<file path="src/rtl/boot_pkg.sv">
// Shared types for the boot sequencer: FSM state encoding and error codes.
package boot_pkg;

  typedef enum logic [2:0] {
    IDLE = 3'd0,
    LOAD = 3'd1,
    HOLD = 3'd2,
    RUN  = 3'd3,
    HALT = 3'd4,
    ERR  = 3'd5
  } boot_state_t;

  localparam logic [1:0] ERR_NONE     = 2'd0;
  localparam logic [1:0] ERR_OVERFLOW = 2'd1;
  localparam logic [1:0] ERR_TIMEOUT  = 2'd2;

endpackage

</file>
<file path="src/rtl/boot_watchdog.sv">
// Loadable down-counter with clear, enable and a terminal-count flag.
// Saturates at zero, so a load value of zero keeps the terminal flag quiet.
module boot_watchdog #(
  parameter int WIDTH = 8,
  parameter int LIMIT = 1
) (
  input  logic             clk,
  input  logic             reset,
  input  logic             clear,
  input  logic             load,
  input  logic [WIDTH-1:0] load_value,
  input  logic             enable,
  output logic             terminal
);

  logic [WIDTH-1:0] count;

  always_ff @(posedge clk or negedge reset) begin
    if (!reset) begin
      count <= '0;
    end else if (clear) begin
      count <= '0;
    end else if (load) begin
      count <= load_value;
    end else if (enable && (count != '0)) begin
      count <= count - WIDTH'(1);
    end
  end

  assign terminal = (count == WIDTH'(LIMIT));

endmodule

</file>
<file path="src/rtl/boot_sequencer.sv">
// Boot sequencer: streams a program image into instruction memory with the
// core held in reset, releases the core, and latches the exit code on halt.
//
// state | meaning
// IDLE  | core held in reset, waiting for start
// LOAD  | accepting image words, writing instruction memory
// HOLD  | load complete, core kept in reset while the pipeline flushes
// RUN   | core running, watchdog counting
// HALT  | tohost store seen, exit_code valid
// ERR   | image overflow or watchdog timeout, see err_code
module boot_sequencer
  import boot_pkg::*;
#(
  parameter int          ADDR_W      = 10,
  parameter int          HOLD_CYCLES = 4,
  parameter logic [31:0] HALT_ADDR   = 32'h0000_1000,
  parameter logic [31:0] TIMEOUT     = 32'd1_000_000
) (
  input  logic              clk,
  input  logic              reset,
  input  logic              start,
  input  logic              abort,
  input  logic              ld_valid,
  output logic              ld_ready,
  input  logic [31:0]       ld_data,
  input  logic              ld_last,
  output logic              imem_we,
  output logic [ADDR_W-1:0] imem_waddr,
  output logic [31:0]       imem_wdata,
  output logic              core_reset,
  input  logic [31:0]       core_address,
  input  logic [31:0]       core_write_data,
  input  logic              core_wen,
  output logic              busy,
  output logic              done,
  output logic              error,
  output logic [1:0]        err_code,
  output logic [31:0]       exit_code,
  output logic [ADDR_W:0]   word_count
);

  localparam int              IMEM_WORDS = 2 ** ADDR_W;
  localparam logic [ADDR_W:0] LAST_SLOT  = (ADDR_W + 1)'(IMEM_WORDS - 1);

  boot_state_t state, state_nxt;
  logic        accept, halt_hit, hold_tc, wdog_tc;

  assign ld_ready = (state == LOAD);
  assign accept   = ld_valid && ld_ready;
  assign halt_hit = core_wen && (core_address == HALT_ADDR);

  boot_watchdog #(.WIDTH(8), .LIMIT(1)) u_hold (
    .clk        (clk),
    .reset      (reset),
    .clear      (state_nxt != HOLD),
    .load       ((state != HOLD) && (state_nxt == HOLD)),
    .load_value (8'(HOLD_CYCLES)),
    .enable     (state == HOLD),
    .terminal   (hold_tc)
  );

  // Counts down from TIMEOUT across RUN; equivalent to an up-count reaching TIMEOUT-1.
  boot_watchdog #(.WIDTH(32), .LIMIT(1)) u_wdog (
    .clk        (clk),
    .reset      (reset),
    .clear      (state_nxt != RUN),
    .load       ((state != RUN) && (state_nxt == RUN)),
    .load_value (TIMEOUT),
    .enable     (state == RUN),
    .terminal   (wdog_tc)
  );

  always_comb begin
    state_nxt = state;
    case (state)
      IDLE, HALT, ERR: if (start) state_nxt = LOAD;
      LOAD: begin
        if (accept) begin
          if (ld_last)                  state_nxt = HOLD;
          else if (word_count == LAST_SLOT) state_nxt = ERR;
        end
      end
      HOLD: if (hold_tc) state_nxt = RUN;
      RUN: begin
        if (halt_hit)     state_nxt = HALT;
        else if (wdog_tc) state_nxt = ERR;
      end
      default: state_nxt = IDLE;
    endcase
    if (abort) state_nxt = IDLE;
  end

  always_ff @(posedge clk or negedge reset) begin
    if (!reset) begin
      state      <= IDLE;
      core_reset <= 1'b1;
      imem_we    <= 1'b0;
      imem_waddr <= '0;
      imem_wdata <= '0;
      busy       <= 1'b0;
      done       <= 1'b0;
      error      <= 1'b0;
      err_code   <= ERR_NONE;
      exit_code  <= '0;
      word_count <= '0;
    end else begin
      state      <= state_nxt;
      core_reset <= (state_nxt != RUN);
      busy       <= (state_nxt == LOAD) || (state_nxt == HOLD) || (state_nxt == RUN);
      done       <= (state_nxt == HALT);
      error      <= (state_nxt == ERR);
      imem_we    <= accept && !abort;

      if (accept && !abort) begin
        imem_waddr <= word_count[ADDR_W-1:0];
        imem_wdata <= ld_data;
        word_count <= word_count + (ADDR_W + 1)'(1);
      end

      if ((state != LOAD) && (state_nxt == LOAD)) begin
        word_count <= '0;
        err_code   <= ERR_NONE;
      end
      if ((state == LOAD) && (state_nxt == ERR)) err_code <= ERR_OVERFLOW;
      if ((state == RUN) && (state_nxt == ERR))  err_code <= ERR_TIMEOUT;
      if ((state == RUN) && (state_nxt == HALT)) exit_code <= core_write_data;
    end
  end

endmodule
</file>
<file path="config.mk">
export PLATFORM = ihp-sg13g2
export DESIGN_NAME = boot_sequencer
export DESIGN_NICKNAME = d
export VERILOG_FILES = /design/src/rtl/boot_pkg.sv /design/src/rtl/boot_watchdog.sv /design/src/rtl/boot_sequencer.sv
export SDC_FILE = /design/constraint.sdc
export NUM_CORES = 1
export LEC_CHECK = 0
export BUFFER_PORTS_ARGS = -buffer_cell sg13g2_buf_2
export CAP_MARGIN = 10
export CORE_MARGIN = 25
export CORE_UTILIZATION = 30
export CTS_BUF_LIST = sg13g2_buf_8
export DETAILED_ROUTE_END_ITERATION = 10
export PLACE_DENSITY = 0.55
export SKIP_LAST_GASP = 1
export SLEW_MARGIN = 0
export SYNTH_ARGS = -nofsm -noshare
export SYNTH_HDL_FRONTEND = slang
export SYNTH_SLANG_ARGS = --single-unit
</file>
<file path="constraint.sdc">
create_clock -name clk -period 3.2 [get_ports clk]
set_input_delay 0.16 -clock clk [delete_from_list [all_inputs] [get_ports clk]]
set_output_delay 0.16 -clock clk [all_outputs]
set_load 0.02 [all_outputs]
</file>
# ---- After elaboration in Yosys (flattened, before gate mapping)
# Index checks and enable logic that the tools add are counted.
dict set report word_totals {
  ff_bits 135
  wordCells 77
}
dict set report classes {
  addsub 3
  n_eq_ne 19
  muxes 20
  reduce_logical 22
}
# op count
set op_table {}
lappend op_table {{two-way mux 32 bit} 3}
lappend op_table {{equality test 32 x 1 -> 1 bit (second input constant)} 1}
lappend op_table {{equality test 32 x 13 -> 1 bit (second input constant)} 1}
lappend op_table {{nonzero test 32 bit} 1}
lappend op_table {{subtractor 32 x 1 -> 32 bit (second input constant)} 1}
lappend op_table {{two-way mux 3 bit} 8}
lappend op_table {{two-way mux 8 bit} 3}
lappend op_table {{two-way mux 11 bit} 2}
lappend op_table {{equality test 3 x 2 -> 1 bit (second input constant)} 4}
lappend op_table {{equality test 3 bit (second input constant)} 4}
lappend op_table {{inequality test 3 x 2 -> 1 bit (second input constant)} 4}
lappend op_table {{case mux 3 bit (4 select lines)} 1}
lappend op_table {{adder 11 x 1 -> 11 bit (second input constant)} 1}
lappend op_table {{equality test 11 x 10 -> 1 bit (second input constant)} 1}
lappend op_table {{logical AND 1 bit} 11}
lappend op_table {{nonzero test 3 bit} 3}
lappend op_table {{equality test 8 x 1 -> 1 bit (second input constant)} 1}
lappend op_table {{nonzero test 8 bit} 1}
lappend op_table {{subtractor 8 x 1 -> 8 bit (second input constant)} 1}
lappend op_table {{equality test 3 x 1 -> 1 bit (second input constant)} 2}
lappend op_table {{two-way mux 2 bit} 3}
lappend op_table {{zero test 3 bit} 1}
lappend op_table {{inequality test 3 x 1 -> 1 bit (second input constant)} 1}
lappend op_table {{OR reduction 3 bit} 1}
lappend op_table {{3 further kinds} 4}

# ---- Depth between registers and ports, before layout
# Gate-level depths: netlist of the first run.
dict set report logic_depth {
  ltp_word 11
  ltp_mapped 10
}

# ---- Cells and area by module
# A second synthesis of the first run with hierarchy kept.
dict set report hier_totals {
  cells_unflattened 585
  area_unflattened_um2 11720.9
}
# module n_inst cells_per_inst area_per_inst_um2
set modules_own_cells {}
lappend modules_own_cells {boot_sequencer 1 300 7272.0}
lappend modules_own_cells {{boot_watchdog (u_wdog)} 1 219 3516.3}
lappend modules_own_cells {{boot_watchdog (u_hold)} 1 66 932.6}

# ---- Least setup slack after synthesis of the first run
# No wires, ideal clock.
dict set report synth_path {
  path_type {register to register}
  start {reg state[0]}
  end {reg u_wdog.count[10]}
  setup_time_ns 0.123
  arrival_ns 1.187
  t_required_ns 3.077
  setup_slack_ns 1.890
  stages_incl_launch_ff 9
  path_cell_list {dfrbpq_1 -> nand3_1 -> o21ai_1 -> nand2_2 -> a221oi_1 -> nand4_1 -> buf_4 -> buf_8 -> a21oi_1}
}
dict set report synth_between {
  elab_chain_cells 9
}
# item line_no
set synth_rtl {}
lappend synth_rtl {{from (decl)} boot_sequencer.sv:45} ;# boot_state_t state, state_nxt;
lappend synth_rtl {{from (signal assigned)} boot_sequencer.sv:107} ;# state <= state_nxt;
lappend synth_rtl {{equality test 3 x 1 -> 1 bit / two-way mux 3 bit (equally long branches)} {boot_sequencer.sv:48, boot_sequencer.sv:75, boot_sequencer.sv:80}}
lappend synth_rtl {{logical AND 1 bit / two-way mux 3 bit (equally long branches)} {boot_sequencer.sv:49, boot_sequencer.sv:79}}
lappend synth_rtl {{two-way mux 3 bit} boot_sequencer.sv:78} ;# if (accept) begin
lappend synth_rtl {{case mux 3 bit (4 select lines)} boot_sequencer.sv:75} ;# case (state)
lappend synth_rtl {{two-way mux 3 bit} boot_sequencer.sv:90} ;# if (abort) state_nxt = IDLE;
lappend synth_rtl {{equality test 3 x 2 -> 1 bit} boot_sequencer.sv:67} ;# .load ((state != RUN) && (state_nxt == RUN)),
lappend synth_rtl {{logical AND 1 bit} boot_sequencer.sv:67}
lappend synth_rtl {{two-way mux 32 bit} boot_watchdog.sv:23} ;# end else if (load) begin
lappend synth_rtl {{two-way mux 32 bit} boot_watchdog.sv:21} ;# end else if (clear) begin
lappend synth_rtl {{to (signal assigned)} boot_watchdog.sv:24} ;# count <= load_value;
lappend synth_rtl {{to (signal assigned)} boot_watchdog.sv:26} ;# count <= count - WIDTH'(1);
lappend synth_rtl {{to (decl)} boot_watchdog.sv:16} ;# logic [WIDTH-1:0] count;
# Parallel ways exist; a longest one is shown, timed or not.
# A chain may end at the register's enable or synchronous reset.

# ---- Final worst setup path of the first run
dict set report layout_path {
  start {reg state[1]}
  end {reg u_wdog.count[31]}
}
# The elaborated chain is that of the path after synthesis.

==> results of run 1 <==
## routing by layer
metal	track usage (%)	up-vias	wire length [µm]
Metal1	-	2442	-
Metal2	11.9	2109	12000
Metal4	0	0	96
Metal3	9.68	24	12100
Metal5	0	-	0
## per-stage QoR
stage	hold WS (ns)	utilization (%)
floorplan	0.254	-
global placement	0.268	35.4
detailed placement	0.269	35.4
CTS	0.0138	38.7
global route	0.00592	38.7
finish	0.0509	38.7
## kinds of logic (layout without fill, tap and decap cells)
family | count (synthesis) | in the layout | share of synthesized area [%]
AND/OR/NAND/NOR | 197 | 197 | 16.8
AO/OA/AOI/OAI | 42 | 42 | 3.79
flip-flops | 135 | 135 | 59.5
multiplexers | 74 | 74 | 12.1
buffers and inverters | 38 | 302 | 3.52
XOR/XNOR | 33 | 33 | 4.31
## Yosys cell counts
| master | number |
|---|---|
| a21o_1 | 1 |
| a21oi_1 | 13 |
| a21oi_2 | 4 |
| a221oi_1 | 2 |
| a22oi_1 | 2 |
| and2_1 | 4 |
| and3_1 | 1 |
| and4_1 | 3 |
| buf_1 | 12 |
| buf_2 | 4 |
| buf_4 | 8 |
| buf_8 | 4 |
| dfrbpq_1 | 135 |
| inv_1 | 8 |
| inv_2 | 2 |
| mux2_1 | 74 |
| nand2_1 | 27 |
| nand2_2 | 1 |
| nand2b_1 | 8 |
| nand2b_2 | 1 |
| nand3_1 | 16 |
| nand3b_1 | 2 |
| nand4_1 | 10 |
| nor2_1 | 52 |
| nor2_2 | 2 |
| nor2b_1 | 12 |
| nor2b_2 | 1 |
| nor3_1 | 19 |
| nor3_2 | 3 |
| nor4_1 | 17 |
| nor4_2 | 6 |
| o21ai_1 | 20 |
| or2_1 | 4 |
| or3_1 | 3 |
| or3_2 | 1 |
| or4_1 | 4 |
| xnor2_1 | 15 |
| xor2_1 | 18 |
## repair_timing
item,4_1_cts,5_1_grt
setup buffers,0,0
hold buffers,0,1
hold endpoints to repair,0,1
## where the power goes
part           internal, mW  total, mW  switching (mW)
combinational         0.216      0.471           0.255
clock                  1.12       1.67           0.541
sequential             2.47       2.52          0.0472
## path summary, 6_finish.rpt
| check | end | startpoint | cells past startpoint |
|---|---|---|---|
| max | u_wdog.count[31]$_DFFE_PN0P_ | state[1]$_DFF_PN0_ | 8 |
| min | imem_wdata[29]$_DFFE_PN0P_ | ld_data[29] | 2 |
| max reg2reg | u_wdog.count[31]$_DFFE_PN0P_ | state[1]$_DFF_PN0_ | 8 |
| min reg2reg | u_wdog.count[31]$_DFFE_PN0P_ | u_wdog.count[31]$_DFFE_PN0P_ | 2 |
| max in group asynchronous | imem_wdata[6]$_DFFE_PN0P_ | reset | 4 |
| min in group asynchronous | u_wdog.count[25]$_DFFE_PN0P_ | reset | 1 |
## layout make-up
| cell class | instances | share of cell area, % |
|---|---|---|
| flip-flops and latches | 135 | 47.1 |
| repair buffers | 236 | 14.8 |
| clock buffers | 49 | 8.22 |
| clock inverters | 7 | 0.271 |
| inverters | 10 | 0.413 |
| multi-input cells | 346 | 29.3 |
## cell usage in the layout, fill, tap and decap left out, types with 3 or more instances in the layout
master / Yosys / routed
or3_1: 3 / 3
a21oi_2: 4 / 4
and2_1: 4 / 4
nor2b_1: 12 / 12
nor3_1: 19 / 19
a21oi_1: 13 / 13
nor4_1: 17 / 17
xor2_1: 18 / 18
nor3_2: 3 / 3
nand2b_1: 8 / 8
nand3_1: 16 / 16
nor2_1: 52 / 52
xnor2_1: 15 / 15
or2_1: 4 / 4
buf_2: 4 / 195
buf_8: 4 / 49
nand4_1: 10 / 10
nor4_2: 6 / 6
dfrbpq_1: 135 / 135
and4_1: 3 / 3
mux2_1: 74 / 74
buf_1: 12 / 40
o21ai_1: 20 / 20
nand2_1: 27 / 27
or4_1: 4 / 4
inv_1: 8 / 15
## flip-flops by register name (all words and copies together) (netlist names)
signal and flops:
word_count 11, core_reset 1, busy 1, state 3, imem_wdata 32, error 1, imem_waddr 10, exit_code 32
err_code 2, u_wdog.count 32, imem_we 1, u_hold.count 8, done 1
==> results.yml, run 1 <==
logic_synthesis:
  yosys_warnings: 1
  syn_area_um2: 11100
  ys_types: 38
  yosysTopAreaCell: "dfrbpq_1"
  postSynthCellCount: 519
  ys_seq_elements: 135
  synth_top_area_share_pct: 59.5
  synth_area_per_cell_um2: 21.4
  syn-num-nets: 622
  ys_top_cells_by_area: "dfrbpq_1 59%, mux2_1 12%, nor2_1 3.4%, xor2_1 2.3%, xnor2_1 2.0%"
  yosysSeqAreaShare_pct: 59.5
worst_hold_path:
  hold_path.class: "input port to flop"
finish:
  seqCellArea_um2: 6610
  drive_gt1_share_pct: 33.8
  multiInputGateArea_um2: 4110
  diodes: 0
  final_net_count: 881
  syn2layout_area_growth_pct: 26.4
  design_area_um2: 14100
  fill_cells: 2254
  instances_no_fill: 783
route:
  vias: 4575
  drt_iter0_drc: 153
  wirelength_um: 24100
  via_per_inst: 5.84
  drc_errors: 0
  antenna_left: 0
  post_drt_wl_per_cell_um: 30.8
  detail_route.first_pass.iterations: 4
global_routing:
  grt_first_pass_wirelength_um: 35500
  antenna_found_initial: 0
  grt_pass1_vias: 4938
  grt_start_max_net_pins: 17
  overflow: 0
  grt_usage_pct: 5.35
pwr:
  power_density_nw_per_um2: 331
  vdd_ir_drop_max_mv: 6.23
  power_mw: 4.65
  leakage_nw: 1480
setup_path:
  end_kind: "flop"
  path_cells: "buf_1, nand2b_1, o21ai_1, nand2_2, a221oi_1, nand4_1, buf_1, nor3_1"
  r2r_setup_slack_ns: 1.02
  worstPathArrival_ns: 2.34
  crit_buf_inv: 2
  critPathMaxFanout: 8
  start_kind: "flop"
  slowest_delay_ns: 0.61
  cp_common_cell: "buf_1"
  path_class: "flop to flop"
  cp.required_ns: 3.36
  crit_slowest_cell: "nand4_1"
  cp_top_family: "simple AND/OR/NAND/NOR gates"
die:
  rows: 50
  nWellTaps: 0
  die_w_um: 243
  ios: 196
  initial_utilization_pct: 30.6
  coreArea_um2: 36300
  dieArea_um2: 58800
  die-height_um: 243
clock_tree:
  cts_num_sinks: 135
  post_cts_resized: 0
  clock_path_buffers: 3
  cts_tree: "done"
  htreeDepth: 5
  clk_latency_ns: 0.30
  cts_buffers: 49
  clockRootBuffer: "buf_8"
  path_clk_slew_ns: 0.02
timing:
  drv_fanout: 1
  rsz0062_at_grt: "no"
  tightestPinTransition_ns: 0.656
  setup_ws_ns: 1.02
  period_share_pct: 68.1
  min_period_ns: 2.18
  clock_skew_ns: 0.0117
  fmax_ghz: 0.459
  fin_tns_setup_ns: 0
  slew_violations: 0
  slew_headroom_pct: 73.8
  finalHoldViolCount: 0
  finalSetupViolCount: 0
flow_run:
  drv_cap: 0
place:
  pre_cts_slack_ns: 1.05
  globalplace.congestion: 0.585
  place_area_um2: 12800
  port-buffer-count: 195
  hpwl_um: 19100
  placed_cells: 726
outcome:
  failed_checks: "fanout limit"
  status: "finished with violations"
No activity file was read; power rests on OpenSTA's default activity.
==> inputs of run 2 (changes only) <==
==> constraint.sdc (replaced) <==
create_clock -name clk -period 2.2 [get_ports clk]
set_input_delay 0.11 -clock clk [delete_from_list [all_inputs] [get_ports clk]]
set_output_delay 0.11 -clock clk [all_outputs]
set_load 0.02 [all_outputs]
==> run 2 against run 1 <==
The run still ends with fanout limit unresolved. Sequential power is 45% higher. Fmax rose by 23%. Worst hold slack better by 0.098 ns. Routed wire length up 7.9%. Die area unchanged. Total power rose by 48%. Critical path depth unchanged. Worst setup slack worse by 0.59 ns. Non-clock buffer count is 69 higher. Combinational power rose by 63%. First-iteration DRC count up 29%. Utilization grew 3.0 points. Critical endpoint unchanged.
==> results.yml, run 2 (synthesized netlist as in run 1, its figures left out) <==
timing:
  tightestPinTransition_ns: 0.453
  fmax_ghz: 0.567
  finalHoldViolCount: 0
  period_share_pct: 80.2
  drv_fanout: 1
  fin_tns_setup_ns: 0
  finalSetupViolCount: 0
  clock_skew_ns: 0.00809
  min_period_ns: 1.76
  slew_headroom_pct: 81.9
  rsz0062_at_grt: "no"
  slew_violations: 0
clock_tree:
  cts_buffers: 49
  htreeDepth: 5
  cts_num_sinks: 135
  clk_latency_ns: 0.30
  path_clk_slew_ns: 0.03
  post_cts_resized: 0
  clock_path_buffers: 3
  cts_tree: "done"
  clockRootBuffer: "buf_8"
die:
  initial_utilization_pct: 30.6
  die_w_um: 243
  nWellTaps: 0
  die-height_um: 243
  dieArea_um2: 58800
  coreArea_um2: 36300
  rows: 50
  ios: 196
global_routing:
  grt_usage_pct: 5.75
  grt_start_max_net_pins: 17
  grt_first_pass_wirelength_um: 38400
  overflow: 0
  grt_pass1_vias: 5241
  antenna_found_initial: 0
setup_path:
  r2r_setup_slack_ns: 0.44
  critPathMaxFanout: 8
  cp.required_ns: 2.36
  start_kind: "flop"
  crit-reg2reg-capture: "u_wdog.count[31]$_DFFE_PN0P_"
  worstPathArrival_ns: 1.93
  end_kind: "flop"
  regToRegStartpoint: "state[0]$_DFF_PN0_"
  reg2reg_depth: 8
  path_class: "flop to flop"
worst_hold_path:
  hold_path.class: "input port to flop"
  hold-path-endpoint: "word_count[3]$_DFFE_PN0P_"
  worstHoldStart: "ld_valid"
  holdPathStages: 5
route:
  drt_iter0_drc: 197
  drc_errors: 0
  via_per_inst: 5.68
  detail_route.first_pass.iterations: 4
  wirelength_um: 26000
  vias: 4842
  post_drt_wl_per_cell_um: 30.6
  antenna_left: 0
finish:
  fill_cells: 2158
  drive_gt1_share_pct: 31.6
  syn2layout_area_growth_pct: 36.2
  finish.utilization_pct: 41.7
  diodes: 0
  layout.cells.most_common: "buf_2"
  layout_common_cells: "198 x buf_2, 135 x dfrbpq_1, 74 x mux2_1, 65 x dlygate4sd3_1, 52 x nor2_1"
  largestRegisters: "exit_code (32), imem_wdata (32), u_wdog.count (32)"
  final_net_count: 950
pwr:
  combPwrFrac_pct: 11.1
  pwr-share-clk_pct: 35.5
  seqPwrFrac_pct: 53.3
  p_switching_mw: 1.27
  p_int_mw: 5.60
  swShare_pct: 18.4
  vdd_ir_drop_max_mv: 5.40
  leakage_nw: 1440
  power_density_nw_per_um2: 454
outcome:
  status: "finished with violations"
  failed_checks: "fanout limit"
place:
  port-buffer-count: 195
  globalplace.congestion: 0.588
  hpwl_um: 19300
flow_run:
  drv_cap: 0
## run 2: power groups by stage
stage / Clock (mW) / Sequential [mW] / Combinational (mW)
after floorplan: 0 / 3.79 / 0.260
after global placement: 0 / 3.68 / 0.699
after detailed placement: 0 / 3.69 / 0.692
after CTS: 2.49 / 3.66 / 0.767
after global routing: 2.62 / 3.68 / 0.828
final: 2.44 / 3.66 / 0.766
## run 2: worst max-delay path, cell delays in order (launching register included)
cell	delay [ns]
dfrbpq_1	0.23
nand3_1	0.10
o21ai_1	0.22
nand2_2	0.11
a221oi_1	0.29
nand4_1	0.17
buf_1	0.20
buf_1	0.19
nor3_1	0.11
## run 2: routing by layer
| layer | vias to the layer above | wire (µm) | track usage (%) |
|---|---|---|---|
| Metal1 | 2588 | - | - |
| Metal2 | 2209 | 13300 | 13.5 |
| Metal3 | 45 | 12400 | 9.84 |
| Metal4 | 0 | 393 | 0 |
| Metal5 | - | 0 | 0 |
## run 2: through the flow
step           power, mW  cells  setup WS [ns]  hold slack, ns  instance area (µm²)
3_3_place_gp        4.38    731          0.485           0.269                12900
6_report            6.87    852          0.435           0.149                15100
3_5_place_dp        4.38    731          0.440           0.266                12900
2_1_floorplan       4.05    519          0.890           0.207                11100
4_1_cts             6.92    849          0.416         0.00125                15100
5_1_grt             7.12    852          0.306           0.135                15100
## run 2: repair_timing
item,in CTS,in global routing
setup buffers,0,0
hold buffers,62,3
hold endpoints to repair,62,3
## run 2: final cells by class
cell class | count | area (µm²) | area share, %
Clock buffer | 49 | 1160 | 7.63
Clock inverter | 7 | 38.1 | 0.252
Inverter | 10 | 58.1 | 0.383
Multi-Input combinational cell | 346 | 4110 | 27.2
Sequential cell | 135 | 6610 | 43.7
Timing Repair Buffer | 305 | 3170 | 20.9
## run 2: worst max-delay path by stage
stage / startpoint / to / slack [ns] / cells past startpoint
6_report: state[0]$_DFF_PN0_ / u_wdog.count[31]$_DFFE_PN0P_ / 0.44 / 8
3_5_place_dp: state[0]$_DFF_PN0_ / u_wdog.count[31]$_DFFE_PN0P_ / 0.44 / 8
4_1_cts: u_wdog.count[28]$_DFFE_PN0P_ / u_wdog.count[5]$_DFFE_PN0P_ / 0.42 / 8
5_1_grt: state[0]$_DFF_PN0_ / u_wdog.count[31]$_DFFE_PN0P_ / 0.31 / 8
2_1_floorplan: state[0]$_DFF_PN0_ / u_wdog.count[10]$_DFFE_PN0P_ / 0.89 / 8
3_3_place_gp: state[0]$_DFF_PN0_ / u_wdog.count[31]$_DFFE_PN0P_ / 0.49 / 8
==> inputs of run 3 (changes only) <==
--- a/config.mk
+++ b/config.mk
@@ -11,7 +11,7 @@
 export CORE_UTILIZATION = 30
 export CTS_BUF_LIST = sg13g2_buf_8
 export DETAILED_ROUTE_END_ITERATION = 10
-export PLACE_DENSITY = 0.55
+export PLACE_DENSITY = 0.57
 export SKIP_LAST_GASP = 1
 export SLEW_MARGIN = 0
 export SYNTH_ARGS = -nofsm -noshare
==> constraint.sdc (replaced) <==
create_clock -name clk -period 1.5 [get_ports clk]
set_input_delay 0.075 -clock clk [delete_from_list [all_inputs] [get_ports clk]]
set_output_delay 0.075 -clock clk [all_outputs]
set_load 0.02 [all_outputs]
==> run 3 against run 2 <==
Count of clock-buffer cells in the layout unchanged. Cell count is 6.9% higher. Via count grew 4.8%. Routed wire length hardly changed. Clock power rose by 46%. Worst setup slack lost 0.36 ns. Sequential power up 47%. Worst hold slack better by 0.018 ns. Flip-flop and latch count did not move. Fmax increased by 24%. The flow still finishes with violations (fanout limit). Design area increased by 4.2%.
==> results.yml, run 3 (synthesized netlist as in run 1, its figures left out) <==
die:
  die_w_um: 243
  ios: 196
  dieArea_um2: 58800
  initial_utilization_pct: 30.6
  coreArea_um2: 36300
  rows: 50
  die-height_um: 243
  nWellTaps: 0
place:
  globalplace.congestion: 0.586
  pre_cts_slack_ns: -0.147
  placed_cells: 767
  hpwl_um: 19400
  place_area_um2: 13300
  port-buffer-count: 195
route:
  detail_route.first_pass.iterations: 4
  dr_wl_metal4_um: 390
  vias: 5074
  drc_errors: 0
  drt_iter0_drc: 235
  antenna_left: 0
  wirelength_um: 26000
  metal3RoutedLength_um: 11900
  metal2_length_um: 13800
  via_per_inst: 5.57
  post_drt_wl_per_cell_um: 28.6
setup_path:
  crit_slowest_cell: "dfrbpq_1"
  slowest_delay_ns: 0.20
  start_kind: "flop"
  path_cells: "nor4_2, nand4_1, buf_4, a21oi_2, a221oi_1, buf_1, buf_1, nand3b_1, a21o_1"
  worstPathArrival_ns: 1.61
  end_kind: "flop"
  path_class: "flop to flop"
  critPathMaxFanout: 3
  cp.required_ns: 1.68
  cp_common_cell: "buf_1"
pwr:
  power_density_nw_per_um2: 641
  vdd_ir_drop_max_mv: 13.4
  leakage_nw: 1400
clock_tree:
  clk_latency_ns: 0.30
  clock_path_buffers: 3
  path_clk_slew_ns: 0.03
  cts_num_sinks: 135
  htreeDepth: 5
  cts_buffers: 49
  cts_tree: "done"
  clockRootBuffer: "buf_8"
finish:
  instances_no_fill: 911
  seqCellArea_um2: 6620
  drive_gt1_share_pct: 33.6
  layout_common_cells: "211 x buf_2, 130 x dfrbpq_1, 75 x buf_1, 74 x mux2_1, 65 x dlygate4sd3_1"
  largestRegisters: "exit_code (32), imem_wdata (32), u_wdog.count (32)"
  syn2layout_area_growth_pct: 42.0
  layout.cells.most_common: "buf_2"
  multiInputGateArea_um2: 4170
  diodes: 0
  fill_cells: 2135
  design_area_um2: 15800
  final_net_count: 1009
global_routing:
  grt_pass1_vias: 5480
  grt_start_max_net_pins: 17
  grt_usage_pct: 5.77
  antenna_found_initial: 0
  grt_first_pass_wirelength_um: 38700
  overflow: 0
timing:
  finalSetupViolCount: 0
  min_period_ns: 1.43
  fin_tns_setup_ns: 0
  fmax_ghz: 0.701
  slew_headroom_pct: 88.7
  tightestPinTransition_ns: 0.284
  slew_violations: 0
  clock_skew_ns: 0.00755
  drv_fanout: 1
  finalHoldViolCount: 0
  setup_ws_ns: 0.0745
  period_share_pct: 95.0
outcome:
  status: "finished with violations"
  failed_checks: "fanout limit"
worst_hold_path:
  hold_path.class: "input port to async pin"
flow_run:
  drv_cap: 0
==> run 3: through the flow <==
step	util (%)	total power, mW	hold slack [ns]
6_report	43.5	10.1	0.166
5_1_grt	43.5	10.5	0.166
4_1_cts	43.0	10.2	0.156
3_5_place_dp	36.5	6.46	0.254
3_3_place_gp	36.5	6.46	0.254
2_1_floorplan	-	5.94	0.172
==> run 3: what timing repair did <==
| item | CTS | global route |
|---|---|---|
| gates resized for setup | 4 | 16 |
| endpoints found under the setup margin | 17 | 69 |
| hold buffers | 65 | 0 |
| setup buffers | 7 | 16 |
| pin swaps | 5 | 11 |
| endpoints found under the hold margin | 66 | 0 |
==> run 3: final timing paths <==
kind                                               from                      endpoint  slack (ns)  cells after the start
min reg2reg                u_wdog.count[31]$_DFFE_PN0P_  u_wdog.count[31]$_DFFE_PN0P_        0.28                      2
max                        u_wdog.count[21]$_DFFE_PN0P_       err_code[0]$_DFFE_PN0P_        0.07                      9
max reg2reg                u_wdog.count[21]$_DFFE_PN0P_       err_code[0]$_DFFE_PN0P_        0.07                      9
min                                               reset                busy$_DFF_PN0_        0.17                      2
max in group asynchronous                         reset     exit_code[19]$_DFFE_PN0P_        0.91                      4
min in group clk                       core_address[29]   u_hold.count[2]$_DFFE_PN0P_        0.19                      7
==> run 3: layout make-up <==
cell class	instances	share of cell area [%]
Clock buffer	49	7.32
Multi-Input combinational cell	346	26.4
Clock inverter	7	0.241
Inverter	10	0.368
Timing Repair Buffer	364	23.7
Sequential cell	135	42.0
==> run 3: report_power, final <==
group	internal (mW)	total [mW]	switching, mW
Sequential	5.27	5.37	0.102
Clock	2.40	3.57	1.17
Combinational	0.602	1.18	0.582
==> run 3: metal layers <==
metal	vias up	part of all wire, %	GRT usage (%)
Metal1	2706	-	-
Metal2	2324	53	14.2
Metal3	44	46	9.42
Metal4	0	1.5	0
Metal5	-	0	0
==> run 3: critical path, delay by kind of cell (launching register included) <==
family | cells | cell delay, ns
compound gates | 3 | 0.32
buf+inv | 3 | 0.33
flops | 1 | 0.20
simple gates | 3 | 0.49
